==> config.mk <==
export PLATFORM = asap7
export DESIGN_NAME = fp_normalize_round_flat
export DESIGN_NICKNAME = d
export VERILOG_FILES = /design/src/rtl/fp_normalize_round_if.sv /design/src/rtl/fp_normalize_round.sv /design/src/flat_wrapper.sv
export SDC_FILE = /design/constraint.sdc
export NUM_CORES = 1
export LEC_CHECK = 0
export BUFFER_PORTS_ARGS = -buffer_cell BUFx2_ASAP7_75t_R
export CAP_MARGIN = 20
export CELL_PAD_IN_SITES_DETAIL_PLACEMENT = 1
export CELL_PAD_IN_SITES_GLOBAL_PLACEMENT = 2
export CORE_MARGIN = 0.75
export CORE_UTILIZATION = 30
export CORNER = TC
export DETAILED_ROUTE_END_ITERATION = 12
export GPL_TIMING_DRIVEN = 0
export MAX_ROUTING_LAYER = M5
export PLACE_DENSITY = 0.7
export SETUP_SLACK_MARGIN = 20.0
export SLEW_MARGIN = 20
export SYNTH_ARGS = -nofsm -noshare
export SYNTH_HDL_FRONTEND = slang
export SYNTH_SLANG_ARGS = --single-unit
export TNS_END_PERCENT = 10
==> constraint.sdc <==
# times in ps, capacitances in fF
create_clock -name clk -period 520 [get_ports clk]
set_clock_uncertainty 10 [all_clocks]
set_input_delay 104 -clock clk [delete_from_list [all_inputs] [get_ports clk]]
set_output_delay 104 -clock clk [all_outputs]
set_load 2 [all_outputs]
==> src/rtl/fp_normalize_round_if.sv <==
// Handshake bundle for the FP adder post-addition stage.
// The slave modport is the normalize/round block; the master modport is the producer/consumer side.
interface fp_normalize_round_if #(
    parameter int MANT_W = 26
);
    logic              in_valid;
    logic              in_ready;
    logic              in_sign;
    logic [7:0]        in_exp;
    logic [MANT_W-1:0] in_mant;
    logic              out_valid;
    logic              out_ready;
    logic [31:0]       fp_out;
    logic              out_ovf;

    modport master (
        output in_valid, in_sign, in_exp, in_mant, out_ready,
        input  in_ready, out_valid, fp_out, out_ovf
    );

    modport slave (
        input  in_valid, in_sign, in_exp, in_mant, out_ready,
        output in_ready, out_valid, fp_out, out_ovf
    );
endinterface

==> src/rtl/fp_normalize_round.sv <==
// Post-addition stage: magnitude, iterative one-shift-per-cycle normalization,
// round-to-nearest-even and IEEE-754 single-precision packing.
module fp_normalize_round #(
    parameter int MANT_W = 26,
    parameter int FRAC_W = 23
) (
    input  logic                  clk,
    input  logic                  rst_n,
    fp_normalize_round_if.slave   bus
);

    typedef enum logic [2:0] {IDLE, ABS, NORM, ROUND, DONE} state_t;

    state_t            state;
    state_t            state_next;
    logic [MANT_W-1:0] m;
    logic [8:0]        e;
    logic              g;
    logic              t;
    logic              s;
    logic [31:0]       fp_q;
    logic              ovf_q;

    logic              m_zero;
    logic              m_wide;
    logic              m_low;
    logic              round_up;
    logic [MANT_W-1:0] m_rnd;
    logic [MANT_W-1:0] m_fin;
    logic [8:0]        e_fin;

    assign m_zero = (m == '0);
    assign m_wide = |m[MANT_W-1:FRAC_W+1];
    assign m_low  = !m[FRAC_W] && (e > 9'd1);

    // A round carry out of the hidden bit renormalizes to 1.0 with the next exponent.
    always_comb begin
        round_up = g & (t | m[0]);
        m_rnd    = m + MANT_W'(round_up);
        m_fin    = m_rnd;
        e_fin    = e;
        if (m_rnd[FRAC_W+1]) begin
            m_fin = MANT_W'(1) << FRAC_W;
            e_fin = e + 9'd1;
        end
    end

    always_ff @(posedge clk or negedge rst_n) begin
        if (!rst_n) state <= IDLE;
        else        state <= state_next;
    end

    always_comb begin
        state_next = state;
        case (state)
            IDLE:  if (bus.in_valid) state_next = ABS;
            ABS:   state_next = NORM;
            NORM: begin
                if (m_zero)                 state_next = DONE;
                else if (!m_wide && !m_low) state_next = ROUND;
            end
            ROUND: state_next = DONE;
            DONE:  if (bus.out_ready) state_next = IDLE;
            default: state_next = IDLE;
        endcase
    end

    always_ff @(posedge clk or negedge rst_n) begin
        if (!rst_n) begin
            m     <= '0;
            e     <= '0;
            g     <= 1'b0;
            t     <= 1'b0;
            s     <= 1'b0;
            fp_q  <= '0;
            ovf_q <= 1'b0;
        end else begin
            case (state)
                IDLE: begin
                    if (bus.in_valid) begin
                        m <= bus.in_mant;
                        s <= bus.in_sign;
                        e <= (bus.in_exp == 8'd0) ? 9'd1 : {1'b0, bus.in_exp};
                    end
                end
                ABS: begin
                    if (m[MANT_W-1]) m <= ~m + MANT_W'(1);
                    s <= s ^ m[MANT_W-1];
                    g <= 1'b0;
                    t <= 1'b0;
                end
                NORM: begin
                    if (m_zero) begin
                        fp_q  <= '0;
                        ovf_q <= 1'b0;
                    end else if (m_wide) begin
                        t <= t | g;
                        g <= m[0];
                        m <= m >> 1;
                        e <= e + 9'd1;
                    end else if (m_low) begin
                        m <= m << 1;
                        e <= e - 9'd1;
                    end
                end
                ROUND: begin
                    m <= m_fin;
                    e <= e_fin;
                    if (e_fin >= 9'd255) begin
                        fp_q  <= {s, 8'hFF, 23'h0};
                        ovf_q <= 1'b1;
                    end else begin
                        fp_q  <= {s, (m_fin[FRAC_W] ? e_fin[7:0] : 8'h00), m_fin[FRAC_W-1:0]};
                        ovf_q <= 1'b0;
                    end
                end
                DONE: begin
                    if (bus.out_ready) ovf_q <= 1'b0;
                end
                default: ;
            endcase
        end
    end

    assign bus.in_ready  = (state == IDLE);
    assign bus.out_valid = (state == DONE);
    assign bus.fp_out    = fp_q;
    assign bus.out_ovf   = ovf_q;

endmodule
==> src/flat_wrapper.sv <==
// flat-port wrapper written by rule: the top's interface ports become plain ports
module fp_normalize_round_flat 
#(
    parameter int MANT_W = 26,
    parameter int FRAC_W = 23
)
  (clk, rst_n, bus_in_valid, bus_in_sign, bus_in_exp, bus_in_mant, bus_out_ready, bus_in_ready, bus_out_valid, bus_fp_out, bus_out_ovf);
  fp_normalize_round_if #(.MANT_W(MANT_W)) bus_i ();
  input  logic clk;
  input  logic rst_n;
  input wire logic [$bits(bus_i.in_valid)-1:0] bus_in_valid;
  input wire logic [$bits(bus_i.in_sign)-1:0] bus_in_sign;
  input wire logic [$bits(bus_i.in_exp)-1:0] bus_in_exp;
  input wire logic [$bits(bus_i.in_mant)-1:0] bus_in_mant;
  input wire logic [$bits(bus_i.out_ready)-1:0] bus_out_ready;
  output wire logic [$bits(bus_i.in_ready)-1:0] bus_in_ready;
  output wire logic [$bits(bus_i.out_valid)-1:0] bus_out_valid;
  output wire logic [$bits(bus_i.fp_out)-1:0] bus_fp_out;
  output wire logic [$bits(bus_i.out_ovf)-1:0] bus_out_ovf;
  assign bus_i.in_valid = bus_in_valid;
  assign bus_i.in_sign = bus_in_sign;
  assign bus_i.in_exp = bus_in_exp;
  assign bus_i.in_mant = bus_in_mant;
  assign bus_i.out_ready = bus_out_ready;
  assign bus_in_ready = bus_i.in_ready;
  assign bus_out_valid = bus_i.out_valid;
  assign bus_fp_out = bus_i.fp_out;
  assign bus_out_ovf = bus_i.out_ovf;
  fp_normalize_round #(.MANT_W(MANT_W), .FRAC_W(FRAC_W)) u_core (.clk(clk), .rst_n(rst_n), .bus(bus_i));
endmodule
==> asap7_excerpts/config.mk <==
# From asap7/config.mk (excerpt)
# A value set with ?= is a default, which the design's own settings replace.
export DONT_USE_CELLS          = *x1p*_ASAP7* *xp*_ASAP7*
export DONT_USE_CELLS          += SDF* ICG*
export IO_PLACER_H             ?= M4
export IO_PLACER_V             ?= M5
export MIN_ROUTING_LAYER       ?= M2
export MIN_CLK_ROUTING_LAYER   ?= M4
export MAX_ROUTING_LAYER       ?= M7
==> asap7_excerpts/tech.lef <==
# From asap7/lef/asap7_tech_1x_201209.lef (excerpt)
LAYER M2
  TYPE ROUTING ;
  DIRECTION HORIZONTAL ;
  WIDTH 0.018 ;
  PITCH 0.045 0.036 ;
END M2
LAYER M3
  TYPE ROUTING ;
  DIRECTION VERTICAL ;
  PITCH 0.036 ;
  WIDTH 0.018 ;
END M3
LAYER M4
  TYPE ROUTING ;
  DIRECTION HORIZONTAL ;
  PITCH 0.048 ;
  WIDTH 0.024 ;
END M4
LAYER M5
  TYPE ROUTING ;
  DIRECTION VERTICAL ;
  PITCH 0.048 ;
  WIDTH 0.024 ;
END M5
LAYER M6
  TYPE ROUTING ;
  DIRECTION HORIZONTAL ;
  PITCH 0.064 ;
  WIDTH 0.032 ;
END M6
LAYER M7
  TYPE ROUTING ;
  DIRECTION VERTICAL ;
  PITCH 0.064 ;
  WIDTH 0.032 ;
  TYPE ROUTING ;
  DIRECTION VERTICAL ;
END M7
# From asap7/lef/asap7sc7p5t_28_R_1x_220121a.lef (excerpt)
SITE asap7sc7p5t
  CLASS CORE ;
  SIZE 0.054 BY 0.270 ;
END asap7sc7p5t
==> asap7_excerpts/setRC.tcl <==
# From asap7/setRC.tcl (excerpt)
# Resistance in kohm and capacitance in fF, per um of wire. Final timing uses extracted values instead.
set_layer_rc -layer M2 -resistance 4.62311E-02 -capacitance 1.84542E-01
set_layer_rc -layer M3 -resistance 3.63251E-02 -capacitance 1.53955E-01
set_layer_rc -layer M4 -resistance 2.03083E-02 -capacitance 1.89434E-01
set_layer_rc -layer M5 -resistance 1.93005E-02 -capacitance 1.71593E-01
set_layer_rc -layer M6 -resistance 1.18619E-02 -capacitance 1.76146E-01
set_layer_rc -layer M7 -resistance 1.25311E-02 -capacitance 1.47030E-01
set_wire_rc -signal -resistance 3.23151E-02 -capacitance 1.73323E-01
set_wire_rc -clock -resistance 5.13971E-02 -capacitance 1.44549E-01
==> asap7_excerpts/cells.lib <==
/* Excerpt of the cell library that the flow read, with its values unchanged. Cells: for some kinds
   of gate, the type with the most total area after synthesis of run 1. It also covers part of the
   worst setup path after synthesis of run 1. Delay tables are given for some arcs of that path, cut
   to the rows and columns near its slews and loads. Of an arc's conditions, only those that set its
   delay on the path are kept. All files have the units and conditions of the first. Everything else
   is left out. */
/* asap7/lib/NLDM/asap7sc7p5t_AO_RVT_TT_nldm_211120.lib.gz */
library (asap7sc7p5t_AO_RVT_TT_nldm_211120) {
  delay_model : table_lookup;
  capacitive_load_unit (1,ff);
  leakage_power_unit : "1pW";
  time_unit : "1ps";
  voltage_unit : "1V";
  input_threshold_pct_fall : 50;
  input_threshold_pct_rise : 50;
  nom_temperature : 25;
  nom_voltage : 0.7;
  output_threshold_pct_fall : 50;
  output_threshold_pct_rise : 50;
  slew_lower_threshold_pct_fall : 10;
  slew_lower_threshold_pct_rise : 10;
  slew_upper_threshold_pct_fall : 90;
  slew_upper_threshold_pct_rise : 90;
  operating_conditions (PVT_0P7V_25C) {
    process : 1;
    temperature : 25;
    voltage : 0.7;
  }
  lu_table_template (delay_template_7x7_x1) {
    variable_1 : input_net_transition;
    variable_2 : total_output_net_capacitance;
  }
  cell (AO21x1_ASAP7_75t_R) {
    area : 0.08748;
    leakage_power () {
      value : 121.333;
    }
    pin (Y) {
      direction : output;
      function : "(A1 * A2) + (B)";
    }
    pin (A1) {
      direction : input;
      capacitance : 0.556025;
      rise_capacitance : 0.556025;
      fall_capacitance : 0.547479;
    }
    pin (A2) {
      direction : input;
      capacitance : 0.57002;
      rise_capacitance : 0.57002;
      fall_capacitance : 0.56961;
    }
    pin (B) {
      direction : input;
      capacitance : 0.570737;
      rise_capacitance : 0.56451;
      fall_capacitance : 0.570737;
    }
  }
  cell (AO32x2_ASAP7_75t_R) {
    area : 0.13122;
    pin (Y) {
      direction : output;
      function : "(A1 * A2 * A3) + (B1 * B2)";
      timing () {
        related_pin : "A1";
        timing_sense : positive_unate;
        timing_type : combinational;
        when : "(A2 * A3 * !B1 * !B2)";
        cell_rise (delay_template_7x7_x1) {
          index_1 ("5, 10, 20");
          index_2 ("1.44, 2.88, 5.76");
          values ( \
            "27.4495, 31.6032, 38.5441", \
            "28.8371, 32.9917, 39.9273", \
            "31.7439, 35.8959, 42.824" \
          );
        }
      }
    }
    pin (A1) {
      direction : input;
      capacitance : 0.508399;
      rise_capacitance : 0.503929;
      fall_capacitance : 0.508399;
    }
    pin (A2) {
      direction : input;
      capacitance : 0.416656;
      rise_capacitance : 0.416656;
      fall_capacitance : 0.413414;
    }
    pin (A3) {
      direction : input;
      capacitance : 0.463995;
      rise_capacitance : 0.463995;
      fall_capacitance : 0.460589;
    }
    pin (B1) {
      direction : input;
      capacitance : 0.444464;
      rise_capacitance : 0.444464;
      fall_capacitance : 0.444424;
    }
    pin (B2) {
      direction : input;
      capacitance : 0.401344;
      rise_capacitance : 0.401344;
      fall_capacitance : 0.396223;
    }
  }
}
/* asap7/lib/NLDM/asap7sc7p5t_INVBUF_RVT_TT_nldm_220122.lib.gz */
library (asap7sc7p5t_INVBUF_RVT_TT_nldm_211120) {
  lu_table_template (delay_template_7x7_x1) {
    variable_1 : input_net_transition;
    variable_2 : total_output_net_capacitance;
  }
  cell (BUFx2_ASAP7_75t_R) {
    area : 0.0729;
    leakage_power () {
      value : 136.426;
    }
    pin (Y) {
      direction : output;
      function : "A";
    }
    pin (A) {
      direction : input;
      capacitance : 0.534279;
      rise_capacitance : 0.534279;
      fall_capacitance : 0.53423;
    }
  }
  cell (BUFx4f_ASAP7_75t_R) {
    area : 0.11664;
    pin (Y) {
      direction : output;
      function : "A";
      timing () {
        related_pin : "A";
        timing_sense : positive_unate;
        timing_type : combinational;
        cell_fall (delay_template_7x7_x1) {
          index_1 ("20, 40, 80");
          index_2 ("2.88, 5.76, 11.52, 23.04");
          values ( \
            "22.941, 25.9408, 31.1485, 40.7929", \
            "29.1482, 32.2832, 37.5894, 47.3104", \
            "37.6572, 41.0096, 46.4767, 56.3074" \
          );
        }
      }
    }
    pin (A) {
      direction : input;
      capacitance : 1.00419;
      rise_capacitance : 1.00419;
      fall_capacitance : 1.00375;
    }
  }
}
/* asap7/lib/NLDM/asap7sc7p5t_SEQ_RVT_TT_nldm_220123.lib */
library (asap7sc7p5t_SEQ_RVT_TT_nldm_220123) {
  lu_table_template (delay_template_7x7) {
    variable_1 : input_net_transition;
    variable_2 : total_output_net_capacitance;
  }
  cell (DFFASRHQNx1_ASAP7_75t_R) {
    area : 0.37908;
    leakage_power () {
      value : 288.555;
    }
    pin (QN) {
      direction : output;
      function : "IQN";
      timing () {
        related_pin : "CLK";
        timing_sense : non_unate;
        timing_type : rising_edge;
        cell_fall (delay_template_7x7) {
          index_1 ("5, 10, 20");
          index_2 ("0.72, 1.44, 2.88");
          values ( \
            "52.3163, 58.133, 67.2161", \
            "54.0278, 59.8579, 68.9454", \
            "57.3852, 63.2169, 72.3062" \
          );
        }
      }
    }
    pin (CLK) {
      direction : input;
      capacitance : 0.462899;
      rise_capacitance : 0.462899;
      fall_capacitance : 0.461096;
    }
    pin (D) {
      direction : input;
      capacitance : 0.561679;
      rise_capacitance : 0.561679;
      fall_capacitance : 0.558755;
    }
    pin (RESETN) {
      direction : input;
      capacitance : 0.73979;
      rise_capacitance : 0.73979;
      fall_capacitance : 0.737324;
    }
    pin (SETN) {
      direction : input;
      capacitance : 1.07945;
      rise_capacitance : 1.07724;
      fall_capacitance : 1.07945;
    }
    ff (IQN,IQNN) {
      clear : "!SETN";
      clocked_on : "CLK";
      next_state : "!D";
      preset : "!RESETN";
    }
  }
}
/* asap7/lib/NLDM/asap7sc7p5t_SIMPLE_RVT_TT_nldm_211120.lib.gz */
library (asap7sc7p5t_SIMPLE_RVT_TT_nldm_211120) {
  lu_table_template (delay_template_7x7_x1) {
    variable_1 : input_net_transition;
    variable_2 : total_output_net_capacitance;
  }
  cell (AND3x1_ASAP7_75t_R) {
    area : 0.08748;
    leakage_power () {
      value : 100.76;
    }
    pin (Y) {
      direction : output;
      function : "(A * B * C)";
    }
    pin (A) {
      direction : input;
      capacitance : 0.589755;
      rise_capacitance : 0.589102;
      fall_capacitance : 0.589755;
    }
    pin (B) {
      direction : input;
      capacitance : 0.553015;
      rise_capacitance : 0.553015;
      fall_capacitance : 0.541101;
    }
    pin (C) {
      direction : input;
      capacitance : 0.55229;
      rise_capacitance : 0.55229;
      fall_capacitance : 0.539277;
    }
  }
  cell (NAND2x1_ASAP7_75t_R) {
    area : 0.08748;
    leakage_power () {
      value : 91.2355;
    }
    pin (Y) {
      direction : output;
      function : "(!A) + (!B)";
    }
    pin (A) {
      direction : input;
      capacitance : 0.990183;
      rise_capacitance : 0.990183;
      fall_capacitance : 0.953971;
    }
    pin (B) {
      direction : input;
      capacitance : 0.990331;
      rise_capacitance : 0.988843;
      fall_capacitance : 0.990331;
    }
  }
  cell (XNOR2x1_ASAP7_75t_R) {
    area : 0.17496;
    pin (Y) {
      direction : output;
      function : "(A * B) + (!A * !B)";
      timing () {
        related_pin : "B";
        timing_sense : positive_unate;
        timing_type : combinational;
        when : "A";
        cell_fall (delay_template_7x7_x1) {
          index_1 ("10, 20, 40, 80");
          index_2 ("2.88, 5.76");
          values ( \
            "26.0556, 34.4887", \
            "29.5674, 38.0097", \
            "35.5032, 43.9435", \
            "43.6352, 52.0927" \
          );
        }
      }
    }
    pin (A) {
      direction : input;
      capacitance : 1.51956;
      rise_capacitance : 1.48636;
      fall_capacitance : 1.51956;
    }
    pin (B) {
      direction : input;
      capacitance : 1.51635;
      rise_capacitance : 1.50544;
      fall_capacitance : 1.51635;
    }
  }
}
# ---- Use of the excerpt's cells after synthesis of run 1
# lib_cell n area_um2
set synth_cell_usage {}
lappend synth_cell_usage {DFFASRHQNx1 74 28.052}
lappend synth_cell_usage {NAND2x1 59 5.161}
lappend synth_cell_usage {AO21x1 50 4.374}
lappend synth_cell_usage {BUFx2 57 4.155}
lappend synth_cell_usage {AND3x1 43 3.762}
lappend synth_cell_usage {AO32x2 19 2.493}
lappend synth_cell_usage {XNOR2x1 3 0.525}
lappend synth_cell_usage {BUFx4f 1 0.117}
lappend synth_cell_usage {{types not in the excerpt (30)} 377 38.695}
lappend synth_cell_usage {total 683 87.334}

# ---- Worst setup path after synthesis of run 1, arc by arc
# OpenSTA, ideal clock, no wires.
dict set report synth_launch {
  kind {reg2reg}
  launch_clock_arrival_ps 0.0
}
# lib_cell pins edge_in_out input_slew_ps load_fF cell_delay_ps
set synth_path_arcs {}
lappend synth_path_arcs {DFFASRHQNx1 CLK->QN rise->fall 0.0 1.00 52.9}
lappend synth_path_arcs {BUFx4f A->Y fall->fall 23.8 7.37 28.6}
lappend synth_path_arcs {OR5x1 D->Y fall->fall 17.2 2.49 57.1}
lappend synth_path_arcs {OR5x1 D->Y fall->fall 28.8 1.20 52.5}
lappend synth_path_arcs {BUFx6f A->Y fall->fall 19.9 6.48 23.9}
lappend synth_path_arcs {OA31x2 A2->Y fall->fall 12.2 5.08 33.7}
lappend synth_path_arcs {OR3x1 A->Y fall->fall 25.3 2.44 38.8}
lappend synth_path_arcs {XNOR2x1 B->Y fall->fall 23.6 4.49 35.4}
lappend synth_path_arcs {NAND3x2 B->Y fall->rise 34.8 3.32 27.0}
lappend synth_path_arcs {BUFx6f A->Y rise->rise 29.2 5.08 23.9}
lappend synth_path_arcs {AO32x2 A1->Y rise->rise 12.3 0.56 27.0}
dict set report synth_capture {
  arrival_ps 400.7
  required_ps 489.0
  setup_slack_ps 88.4
}

==> flow_summary.json, run 1 <==
{
  "register_area_um2": 28.05,
  "ys_seq_area_share_pct": 32.12,
  "end_kind": "flip-flop",
  "cp-start-kind": "flip-flop",
  "fp.dieW_um": 18.56,
  "wl_per_cell_um": 2.858,
  "dp.cells": 955,
  "cp_data_required_time_ps": 559,
  "worstPathArrival_ps": 522,
  "synth_comb_area_leader": "compound AO/OA/AOI/OAI gates",
  "dieArea_um2": 344.5,
  "htree_levels": 3,
  "multi_input_area_um2": 50.68,
  "hpwlAfterDp_mm": 2.048,
  "grt_remaining_overflow": 0,
  "drv_slew": 0,
  "viasPerCell": 7.714,
  "yosys.area_share.xor_xnor_pct": 4.641,
  "cts_buffer_depth": 2,
  "fin_crit_sh_pct": 92.84,
  "synthTopCellsByCount": "INVx1 (78), DFFASRHQNx1 (74), NAND2x1 (59)",
  "gp_congestion": 0.6355,
  "grt_usage_pct": 12.73,
  "synth-simple-area-share_pct": 25.24,
  "ys_ff_latch": 74,
  "cts_resized": 0,
  "initial_core_util_pct": 30.67,
  "finalHoldViolCount": 0,
  "ant_nets": 0,
  "ys_async_sr_fraction_pct": 100.0,
  "route.vias.total": 7490,
  "cp-startpoint": "u_core.m[5]$_DFFE_PN0P_",
  "wl_m2_mm": 1.230,
  "path_delay_family": "simple AND/OR/NAND/NOR gates",
  "fillers": 1786,
  "stdcell_area_um2": 101.8,
  "yosysWarnings": 1,
  "fmax_mhz": 2071,
  "fin_util_pct": 35.76,
  "numPortBuffers": 73,
  "grt_pass1_vias": 6702,
  "syn_area_um2": 87.33,
  "relSlewSlack_pct": 66.61,
  "wl_mm": 2.775,
  "grt_pass1_wl_mm": 4.065,
  "grt_max_degree": 31,
  "drc": 0,
  "reg2reg_from": "u_core.m[5]$_DFFE_PN0P_",
  "core_um2": 284.7,
  "fin_crit_ps": 482.8,
  "syn-instance-count": 683,
  "cts_root_buf": "BUFx4",
  "synthTopCellsByArea": "DFFASRHQNx1 (32%), NAND2x1 (5.9%), AO21x1 (5.0%), BUFx2 (4.8%), AND3x1 (4.3%)",
  "first_iter_violations": 238,
  "postCtsSetupBuffers": 0,
  "max_stage_delay_ps": 64,
  "crit_buf_inv": 3,
  "yosysMostFrequentCell": "INVx1",
  "max-cap-violations": 0,
  "synthAdderAreaFrac_pct": 0,
  "synth_top_area_share_pct": 32.12,
  "p_leak_nw": 70.90,
  "rsz0062_at_grt": "no",
  "cts.clk_slew.worst_paths_ps": 29,
  "hold_path.class": "input port to asynchronous set/reset pin",
  "fin_nets": 881,
  "cp_max_fo": 10,
  "cts_tree": "done",
  "status": "finished, final reports clean",
  "postLayoutSetupSlackWorst_ps": 37.21,
  "synth_ff_type": "DFFASRHQNx1",
  "clk_latency_ps": 69,
  "yosys.area.top_type": "DFFASRHQNx1",
  "dp_slack_ps": 45.03,
  "worst_pin_slew_ps": 106.8,
  "layout-drive-gt1-share_pct": 35.30,
  "fin_cells": 971,
  "ios": 74,
  "cts_hold_buf": 0,
  "avgSynthCellArea_um2": 0.1279,
  "vdd_ir_drop_max_mv": 2.748,
  "crit_type": "flip-flop to flip-flop",
  "n_antenna_cell": 0,
  "route.m3.wl_mm": 1.301,
  "tns_ps": 0,
  "path_cells": "BUFx4f, OR5x1, OR5x1, BUFx6f, OA31x2, OR3x1, XNOR2x1, NAND3x2, BUFx6f, AO32x2",
  "die-height_um": 18.56,
  "m4_length_um": 190,
  "rows": 62,
  "cts_buffers": 9,
  "power.density_nw_per_um2": 14640,
  "synth.distinct_cells": 38,
  "drtPass1Iterations": 4,
  "critPathSlowestCell": "DFFASRHQNx1",
  "synth_compound_area_share_pct": 28.15,
  "finalSetupViolations": 0,
  "postPlaceCellArea_um2": 100.1,
  "area_growth_pct": 16.59,
  "cts.sinks": 74
}
-- power by group --
group / total [W] / switching (W) / internal [W]
registers: 0.000302 / 0.0000364 / 0.000265
logic: 0.00107 / 0.000585 / 0.000486
clock network: 0.000118 / 0.0000730 / 0.0000447
-- through the flow --
| step | total power (W) | hold WS (ps) |
|---|---|---|
| 3_3_place_gp | 0.001371 | 51.03 |
| 2_1_floorplan | 0.001176 | 45.04 |
| 3_5_place_dp | 0.001373 | 49.27 |
| 4_1_cts | 0.001491 | 23.62 |
| 5_1_grt | 0.001553 | 20.29 |
| 6_report | 0.001491 | 24.12 |
-- cells by family after synthesis --
group	Yosys count
simple gates	237
buf+inv	144
xor+xnor	25
compound gates	202
other cells	1
flops	74
-- worst register-to-register path, delay by kind of cell, from the launching register on --
family / cells / stage delay, ps
xor+xnor: 1 / 38
simple gates: 4 / 196
buf+inv: 3 / 84
flops: 1 / 64
compound gates: 2 / 73
-- final timing paths --
path	end	slack, ps	cells after the start
worst max-delay path	u_core.bus.fp_out[14]$_DFFE_PN0P_	37	10
worst min-delay path	u_core.bus.out_ovf$_DFFE_PN0P_	24	1
worst max register to register	u_core.bus.fp_out[14]$_DFFE_PN0P_	37	10
worst min register to register	u_core.bus.fp_out[20]$_DFFE_PN0P_	50	1
max in group asynchronous	u_core.bus.fp_out[6]$_DFFE_PN0P_	372	3
min in group clk	u_core.bus.fp_out[20]$_DFFE_PN0P_	50	1
-- layout make-up --
class	count	share of cell area, %
Multi-Input combinational cell	464	49.77
Sequential cell	74	27.55
Timing Repair Buffer	75	5.871
Buffer	66	5.054
Tap cell	124	3.551
Inverter	78	3.351
Tie cell	74	3.179
Clock buffer	10	1.074
Clock inverter	6	0.6014
-- layer usage --
layer	part of all wire [%]	track usage, %
M2	44	24.89
M3	47	18.97
M4	6.8	1.939
M5	1.9	1.848
M6	0	-
M7	0	-
-- placed cells by master, fill, tap and decap left out, types with 17 or more instances in the layout --
| cell | synthesis | layout |
|---|---|---|
| OR3x1 | 32 | 32 |
| AND3x1 | 43 | 43 |
| NAND2x1 | 59 | 59 |
| XNOR2x2 | 17 | 17 |
| OA21x2 | 23 | 23 |
| DFFASRHQNx1 | 74 | 74 |
| BUFx2 | 57 | 129 |
| AO32x2 | 19 | 19 |
| AO21x1 | 50 | 50 |
| INVx1 | 78 | 78 |
| TIEHIx1 | 1 | 74 |
| AO32x1 | 26 | 26 |
| AND2x2 | 31 | 31 |
-- flip-flops by register name, indices dropped and copies added, names as in the netlist --
name / flops
u_core.t: 1
u_core.g: 1
u_core.m: 26
u_core.state: 3
u_core.e: 9
u_core.bus.out_ovf: 1
u_core.bus.fp_out: 32
u_core.s: 1
(Power assumes the default switching activity.)
==> inputs of run 2 (changes only) <==
- SETUP_SLACK_MARGIN: 20.0 -> 50.0
==> flow_summary.json, run 2 (synthesized netlist as in run 1, its figures left out) <==
{
  "status": "finished, final reports clean",
  "cts_hold_buf": 0,
  "hold_path.class": "input port to asynchronous set/reset pin",
  "cts.sinks": 74,
  "finalSetupViolations": 0,
  "switchingPower_w": 0.0007039,
  "path_cells": "BUFx2, NOR3x1, AND5x1, AND4x1, OA21x2, BUFx3, BUFx3, AND3x1, OR3x1, OA21x2",
  "cts.clk_slew.worst_paths_ps": 30,
  "top_layer": "M5",
  "grt_max_degree": 31,
  "layout-drive-gt1-share_pct": 36.92,
  "vdd_ir_drop_max_mv": 2.750,
  "numPortBuffers": 73,
  "combPwrFrac_pct": 72.3,
  "dp_slack_ps": 45.03,
  "cp_max_fo": 10,
  "initial_core_util_pct": 30.67,
  "fmax_mhz": 2160,
  "cts_buffers": 9,
  "clockPowerShare_pct": 7.8,
  "first_iter_violations": 259,
  "route.vias.total": 7660,
  "grt_pass1_vias": 6715,
  "relSlewSlack_pct": 66.40,
  "layout_common_cells": "BUFx2 (128), INVx1 (78), DFFASRHQNx1 (74), TIEHIx1 (74), NAND2x1 (59)",
  "p_leak_nw": 74.13,
  "pwr-share-seq_pct": 19.9,
  "reg2regPathDepth": 10,
  "r2r_setup_slack_ps": 57,
  "cp_data_required_time_ps": 561,
  "worst_pin_slew_ps": 107.5,
  "wl_mm": 2.816,
  "gp_congestion": 0.6355,
  "fp.dieW_um": 18.56,
  "clk_latency_ps": 69,
  "wl_m2_mm": 1.271,
  "hold_ws_ps": 23.46,
  "worstPathArrival_ps": 503,
  "dieArea_um2": 344.5,
  "grt_remaining_overflow": 0,
  "die-height_um": 18.56,
  "cp-start-kind": "flip-flop",
  "fin_nets": 898,
  "crit_buf_inv": 3,
  "viasPerCell": 7.753,
  "rows": 62,
  "reg2reg_from": "u_core.m[0]$_DFFE_PN0P_",
  "intPower_w": 0.0008147,
  "r2r_end": "u_core.m[15]$_DFFE_PN0P_",
  "cts_buffer_depth": 2,
  "htree_levels": 3,
  "tns_ps": 0,
  "hpwlAfterDp_mm": 2.048,
  "path_delay_family": "simple AND/OR/NAND/NOR gates",
  "cts_root_buf": "BUFx4",
  "p_sw_share_pct": 46.35,
  "largest_reg_flops": 32,
  "n_antenna_cell": 0,
  "fin_crit_sh_pct": 89.01,
  "max_stage_delay_ps": 70,
  "rsz0062_at_grt": "yes",
  "fin_crit_ps": 462.9,
  "cts_tree": "done",
  "drv_slew": 0,
  "drc": 0,
  "m4_length_um": 177,
  "crit_type": "flip-flop to flip-flop",
  "grt_pass1_wl_mm": 4.077,
  "final_common_cell": "BUFx2",
  "wl_per_cell_um": 2.850,
  "grt_usage_pct": 12.76,
  "postLayoutSetupSlackWorst_ps": 57.13,
  "critPathSlowestCell": "AND4x1",
  "dp.cells": 955,
  "ant_nets": 0,
  "finalHoldViolCount": 0,
  "fin_cells": 988,
  "max-cap-violations": 0,
  "power.density_nw_per_um2": 14620,
  "drtPass1Iterations": 4,
  "route.m3.wl_mm": 1.314,
  "ios": 74,
  "end_kind": "flip-flop",
  "core_um2": 284.7,
  "area_growth_pct": 18.97
}
run 2: cell types whose count changed in the layout (fill, tap and decap cells not counted), moves of 2 or more:
| cell | previous run | this run |
|---|---|---|
| BUFx3 | 6 | 21 |
| AND5x2 | 0 | 2 |
| BUFx6f | 3 | 7 |
| AND5x1 | 6 | 4 |
run 2: how the worst max path moves through the flow:
stage,from,to,slack [ps],depth (start not counted)
after floorplan,u_core.m[5]$_DFFE_PN0P_,u_core.bus.fp_out[11]$_DFFE_PN0P_,88,10
after global placement,u_core.m[5]$_DFFE_PN0P_,u_core.bus.fp_out[11]$_DFFE_PN0P_,45,10
after detailed placement,u_core.m[5]$_DFFE_PN0P_,u_core.bus.fp_out[14]$_DFFE_PN0P_,45,10
after CTS,u_core.m[5]$_DFFE_PN0P_,u_core.bus.fp_out[14]$_DFFE_PN0P_,54,10
after global routing,u_core.m[1]$_DFFE_PN0P_,u_core.bus.fp_out[28]$_DFFE_PN0P_,49,9
final,u_core.m[0]$_DFFE_PN0P_,u_core.m[15]$_DFFE_PN0P_,57,10
run 2: power groups by stage:
stage | Clock [W] | Sequential (W) | Combinational [W]
6_report | 0.000118 | 0.000302 | 0.00110
5_1_grt | 0.000126 | 0.000307 | 0.00115
4_1_cts | 0.000120 | 0.000302 | 0.00107
3_5_place_dp | 0 | 0.000307 | 0.00107
3_3_place_gp | 0 | 0.000307 | 0.00106
2_1_floorplan | 0 | 0.000301 | 0.000875
run 2: area by class of cell:
type | instances | area, µm²
Fill cell | 1800 | 180.9
Multi-Input combinational cell | 464 | 51.04
Sequential cell | 74 | 28.05
Timing Repair Buffer | 92 | 7.523
Buffer | 66 | 5.307
Tap cell | 124 | 3.616
Inverter | 78 | 3.412
Tie cell | 74 | 3.237
Clock buffer | 10 | 1.094
Clock inverter | 6 | 0.6124
run 2: stage by stage:
step                util [%]  cell area (µm²)  power [W]
finish                 36.49            103.9   0.001519
global route           36.49            103.9   0.001579
CTS                    35.92            102.3   0.001494
detailed placement     35.16            100.1   0.001373
global placement       34.93            99.46   0.001371
floorplan                  -            90.53   0.001176
run 2: what timing repair did:
action,CTS,global route
cloned,0,1
gates resized for setup,2,8
pin swaps,4,5
setup buffers,3,13
setup endpoints to repair,22,30
run 2: per-layer routing:
metal	vias up	GRT usage, %
M7	-	-
M6	0	-
M5	0	1.848
M4	56	1.939
M3	401	19.03
M2	4455	24.96
M1	2748	-
==> inputs of run 3 (changes only) <==
- RECOVER_POWER: unset -> 100
==> flow_summary.json, run 3 (synthesized netlist as in run 1, its figures left out) <==
{
  "status": "finished, final reports clean",
  "fillers": 1807,
  "clockPowerShare_pct": 7.8,
  "grt_usage_pct": 12.76,
  "cp_data_required_time_ps": 560,
  "route.m3.wl_mm": 1.318,
  "cp-start-kind": "flip-flop",
  "final_common_cell": "BUFx2",
  "largest_reg_flops": 32,
  "grt_pass1_wl_mm": 4.077,
  "finalHoldViolCount": 0,
  "cts_buffer_depth": 2,
  "cts.sinks": 74,
  "fmax_mhz": 2087,
  "cts.clk_slew.worst_paths_ps": 30,
  "dp.cells": 955,
  "max_stage_delay_ps": 81,
  "worst_pin_slew_ps": 157.8,
  "stdcell_area_um2": 102.7,
  "m4_length_um": 178,
  "numPortBuffers": 73,
  "hold_path.class": "input port to asynchronous set/reset pin",
  "grt_max_degree": 31,
  "wl_per_cell_um": 2.846,
  "layout-drive-gt1-share_pct": 36.69,
  "crit_top_cell": "AO21x1",
  "p_sw_share_pct": 46.35,
  "first_iter_violations": 264,
  "ios": 74,
  "p_leak_nw": 71.58,
  "end_kind": "flip-flop",
  "drc": 0,
  "core_um2": 284.7,
  "fp.dieW_um": 18.56,
  "cts_tree": "done",
  "gp_congestion": 0.6355,
  "crit_buf_inv": 2,
  "tns_ps": 0,
  "dp_slack_ps": 45.03,
  "postLayoutSetupSlackWorst_ps": 40.95,
  "path_cells": "BUFx2, AND3x1, AND5x1, AO31x2, AO21x1, AO21x1, BUFx2, AO21x1, AO22x1",
  "wl_mm": 2.812,
  "grt_remaining_overflow": 0,
  "power.density_nw_per_um2": 14710,
  "vdd_ir_drop_max_mv": 2.734,
  "initial_core_util_pct": 30.67,
  "wl_m2_mm": 1.263,
  "cp_max_fo": 10,
  "grt_pass1_vias": 6715,
  "drtPass1Iterations": 4,
  "relSlewSlack_pct": 50.68,
  "cts_root_buf": "BUFx4",
  "max-cap-violations": 0,
  "switchingPower_w": 0.0006999,
  "area_growth_pct": 17.55,
  "rsz0062_at_grt": "yes",
  "multi_input_area_um2": 50.74,
  "critPathSlowestCell": "AND5x1",
  "n_antenna_cell": 0,
  "register_area_um2": 28.05,
  "crit_type": "flip-flop to flip-flop",
  "pwr-share-seq_pct": 20.0,
  "worstPathArrival_ps": 519,
  "hpwlAfterDp_mm": 2.048,
  "ant_nets": 0,
  "fin_nets": 898,
  "fin_cells": 988,
  "htree_levels": 3,
  "postPlaceCellArea_um2": 100.1,
  "drv_slew": 0,
  "layout_common_cells": "BUFx2 (140), INVx1 (78), DFFASRHQNx1 (74), TIEHIx1 (74), NAND2x1 (59)",
  "die-height_um": 18.56,
  "intPower_w": 0.0008102,
  "viasPerCell": 7.724,
  "fin_crit_sh_pct": 92.13,
  "rows": 62,
  "fin_crit_ps": 479.1,
  "cts_buffers": 9,
  "path_delay_family": "compound AO/OA/AOI/OAI gates",
  "clk_latency_ps": 69,
  "route.vias.total": 7631,
  "combPwrFrac_pct": 72.2,
  "dieArea_um2": 344.5,
  "finalSetupViolations": 0
}
-- run 3: cell types whose count changed in the layout (fill, tap and decap cells not counted) --
cell	previous run	this run
BUFx3	21	16
AND5x1	4	5
BUFx16f	2	0
NAND3x1	0	1
BUFx6f	7	2
AND5x2	2	1
NAND3x2	1	0
BUFx2	128	140
-- run 3: metrics by stage --
stage / total power (W) / utilization, % / hold WS, ps
6_report: 0.001510 / 36.05 / 31.98
3_3_place_gp: 0.001371 / 34.93 / 51.03
4_1_cts: 0.001494 / 35.92 / 23.62
2_1_floorplan: 0.001176 / - / 45.04
5_1_grt: 0.001571 / 36.05 / 29.90
3_5_place_dp: 0.001373 / 35.16 / 49.27
-- run 3: final cells by class --
| type | instances | share of cell area, % |
|---|---|---|
| well taps | 124 | 3.522 |
| repair buffers | 92 | 6.732 |
| multi-input cells | 464 | 49.42 |
| plain buffers | 66 | 4.857 |
| clock inverters | 6 | 0.5965 |
| clock buffers | 10 | 1.065 |
| flip-flops and latches | 74 | 27.33 |
| tie cells | 74 | 3.153 |
| inverters | 78 | 3.323 |
-- run 3: repair_timing --
| action | 4_1_cts | 5_1_grt |
|---|---|---|
| endpoints found under the hold margin | 0 | 0 |
| resized for setup | 2 | 8 |
| cloned | 0 | 1 |
| endpoints found under the setup margin | 22 | 30 |
| pin swaps | 4 | 5 |
| hold buffers | 0 | 0 |
| setup buffers | 3 | 13 |
-- run 3: path summary, 6_finish.rpt --
| path | startpoint | depth (start not counted) | slack [ps] | to |
|---|---|---|---|---|
| min in group clk | u_core.bus.fp_out[20]$_DFFE_PN0P_ | 1 | 49 | u_core.bus.fp_out[20]$_DFFE_PN0P_ |
| worst max register to register | u_core.m[0]$_DFFE_PN0P_ | 9 | 41 | u_core.m[17]$_DFFE_PN0P_ |
| worst min-delay path | rst_n | 1 | 32 | u_core.bus.out_ovf$_DFFE_PN0P_ |
| max in group asynchronous | rst_n | 3 | 268 | u_core.m[6]$_DFFE_PN0P_ |
| worst min register to register | u_core.bus.fp_out[20]$_DFFE_PN0P_ | 1 | 49 | u_core.bus.fp_out[20]$_DFFE_PN0P_ |
| worst max-delay path | u_core.m[0]$_DFFE_PN0P_ | 9 | 41 | u_core.m[17]$_DFFE_PN0P_ |
-- run 3: power by group through the flow --
stage               logic (W)  registers (W)  clock network, W
floorplan            0.000875       0.000301                 0
global placement      0.00106       0.000307                 0
detailed placement    0.00107       0.000307                 0
CTS                   0.00107       0.000302          0.000120
global route          0.00114       0.000307          0.000126
finish                0.00109       0.000302          0.000118
-- run 3: per-layer routing --
layer | share of wire (%) | up-vias | GRT usage [%]
M7 | 0 | - | -
M6 | 0 | 0 | -
M5 | 1.8 | 0 | 1.848
M4 | 6.3 | 53 | 1.939
M3 | 47 | 365 | 19.03
M2 | 45 | 4464 | 24.96
M1 | - | 2749 | -
-- run 3: worst reg2reg max path, stage delays in order, from the launching register on --
cell         delay, ps
DFFASRHQNx1         58
BUFx2               35
AND3x1              56
AND5x1              81
AO31x2              35
AO21x1              38
AO21x1              47
BUFx2               51
AO21x1              28
AO22x1              23
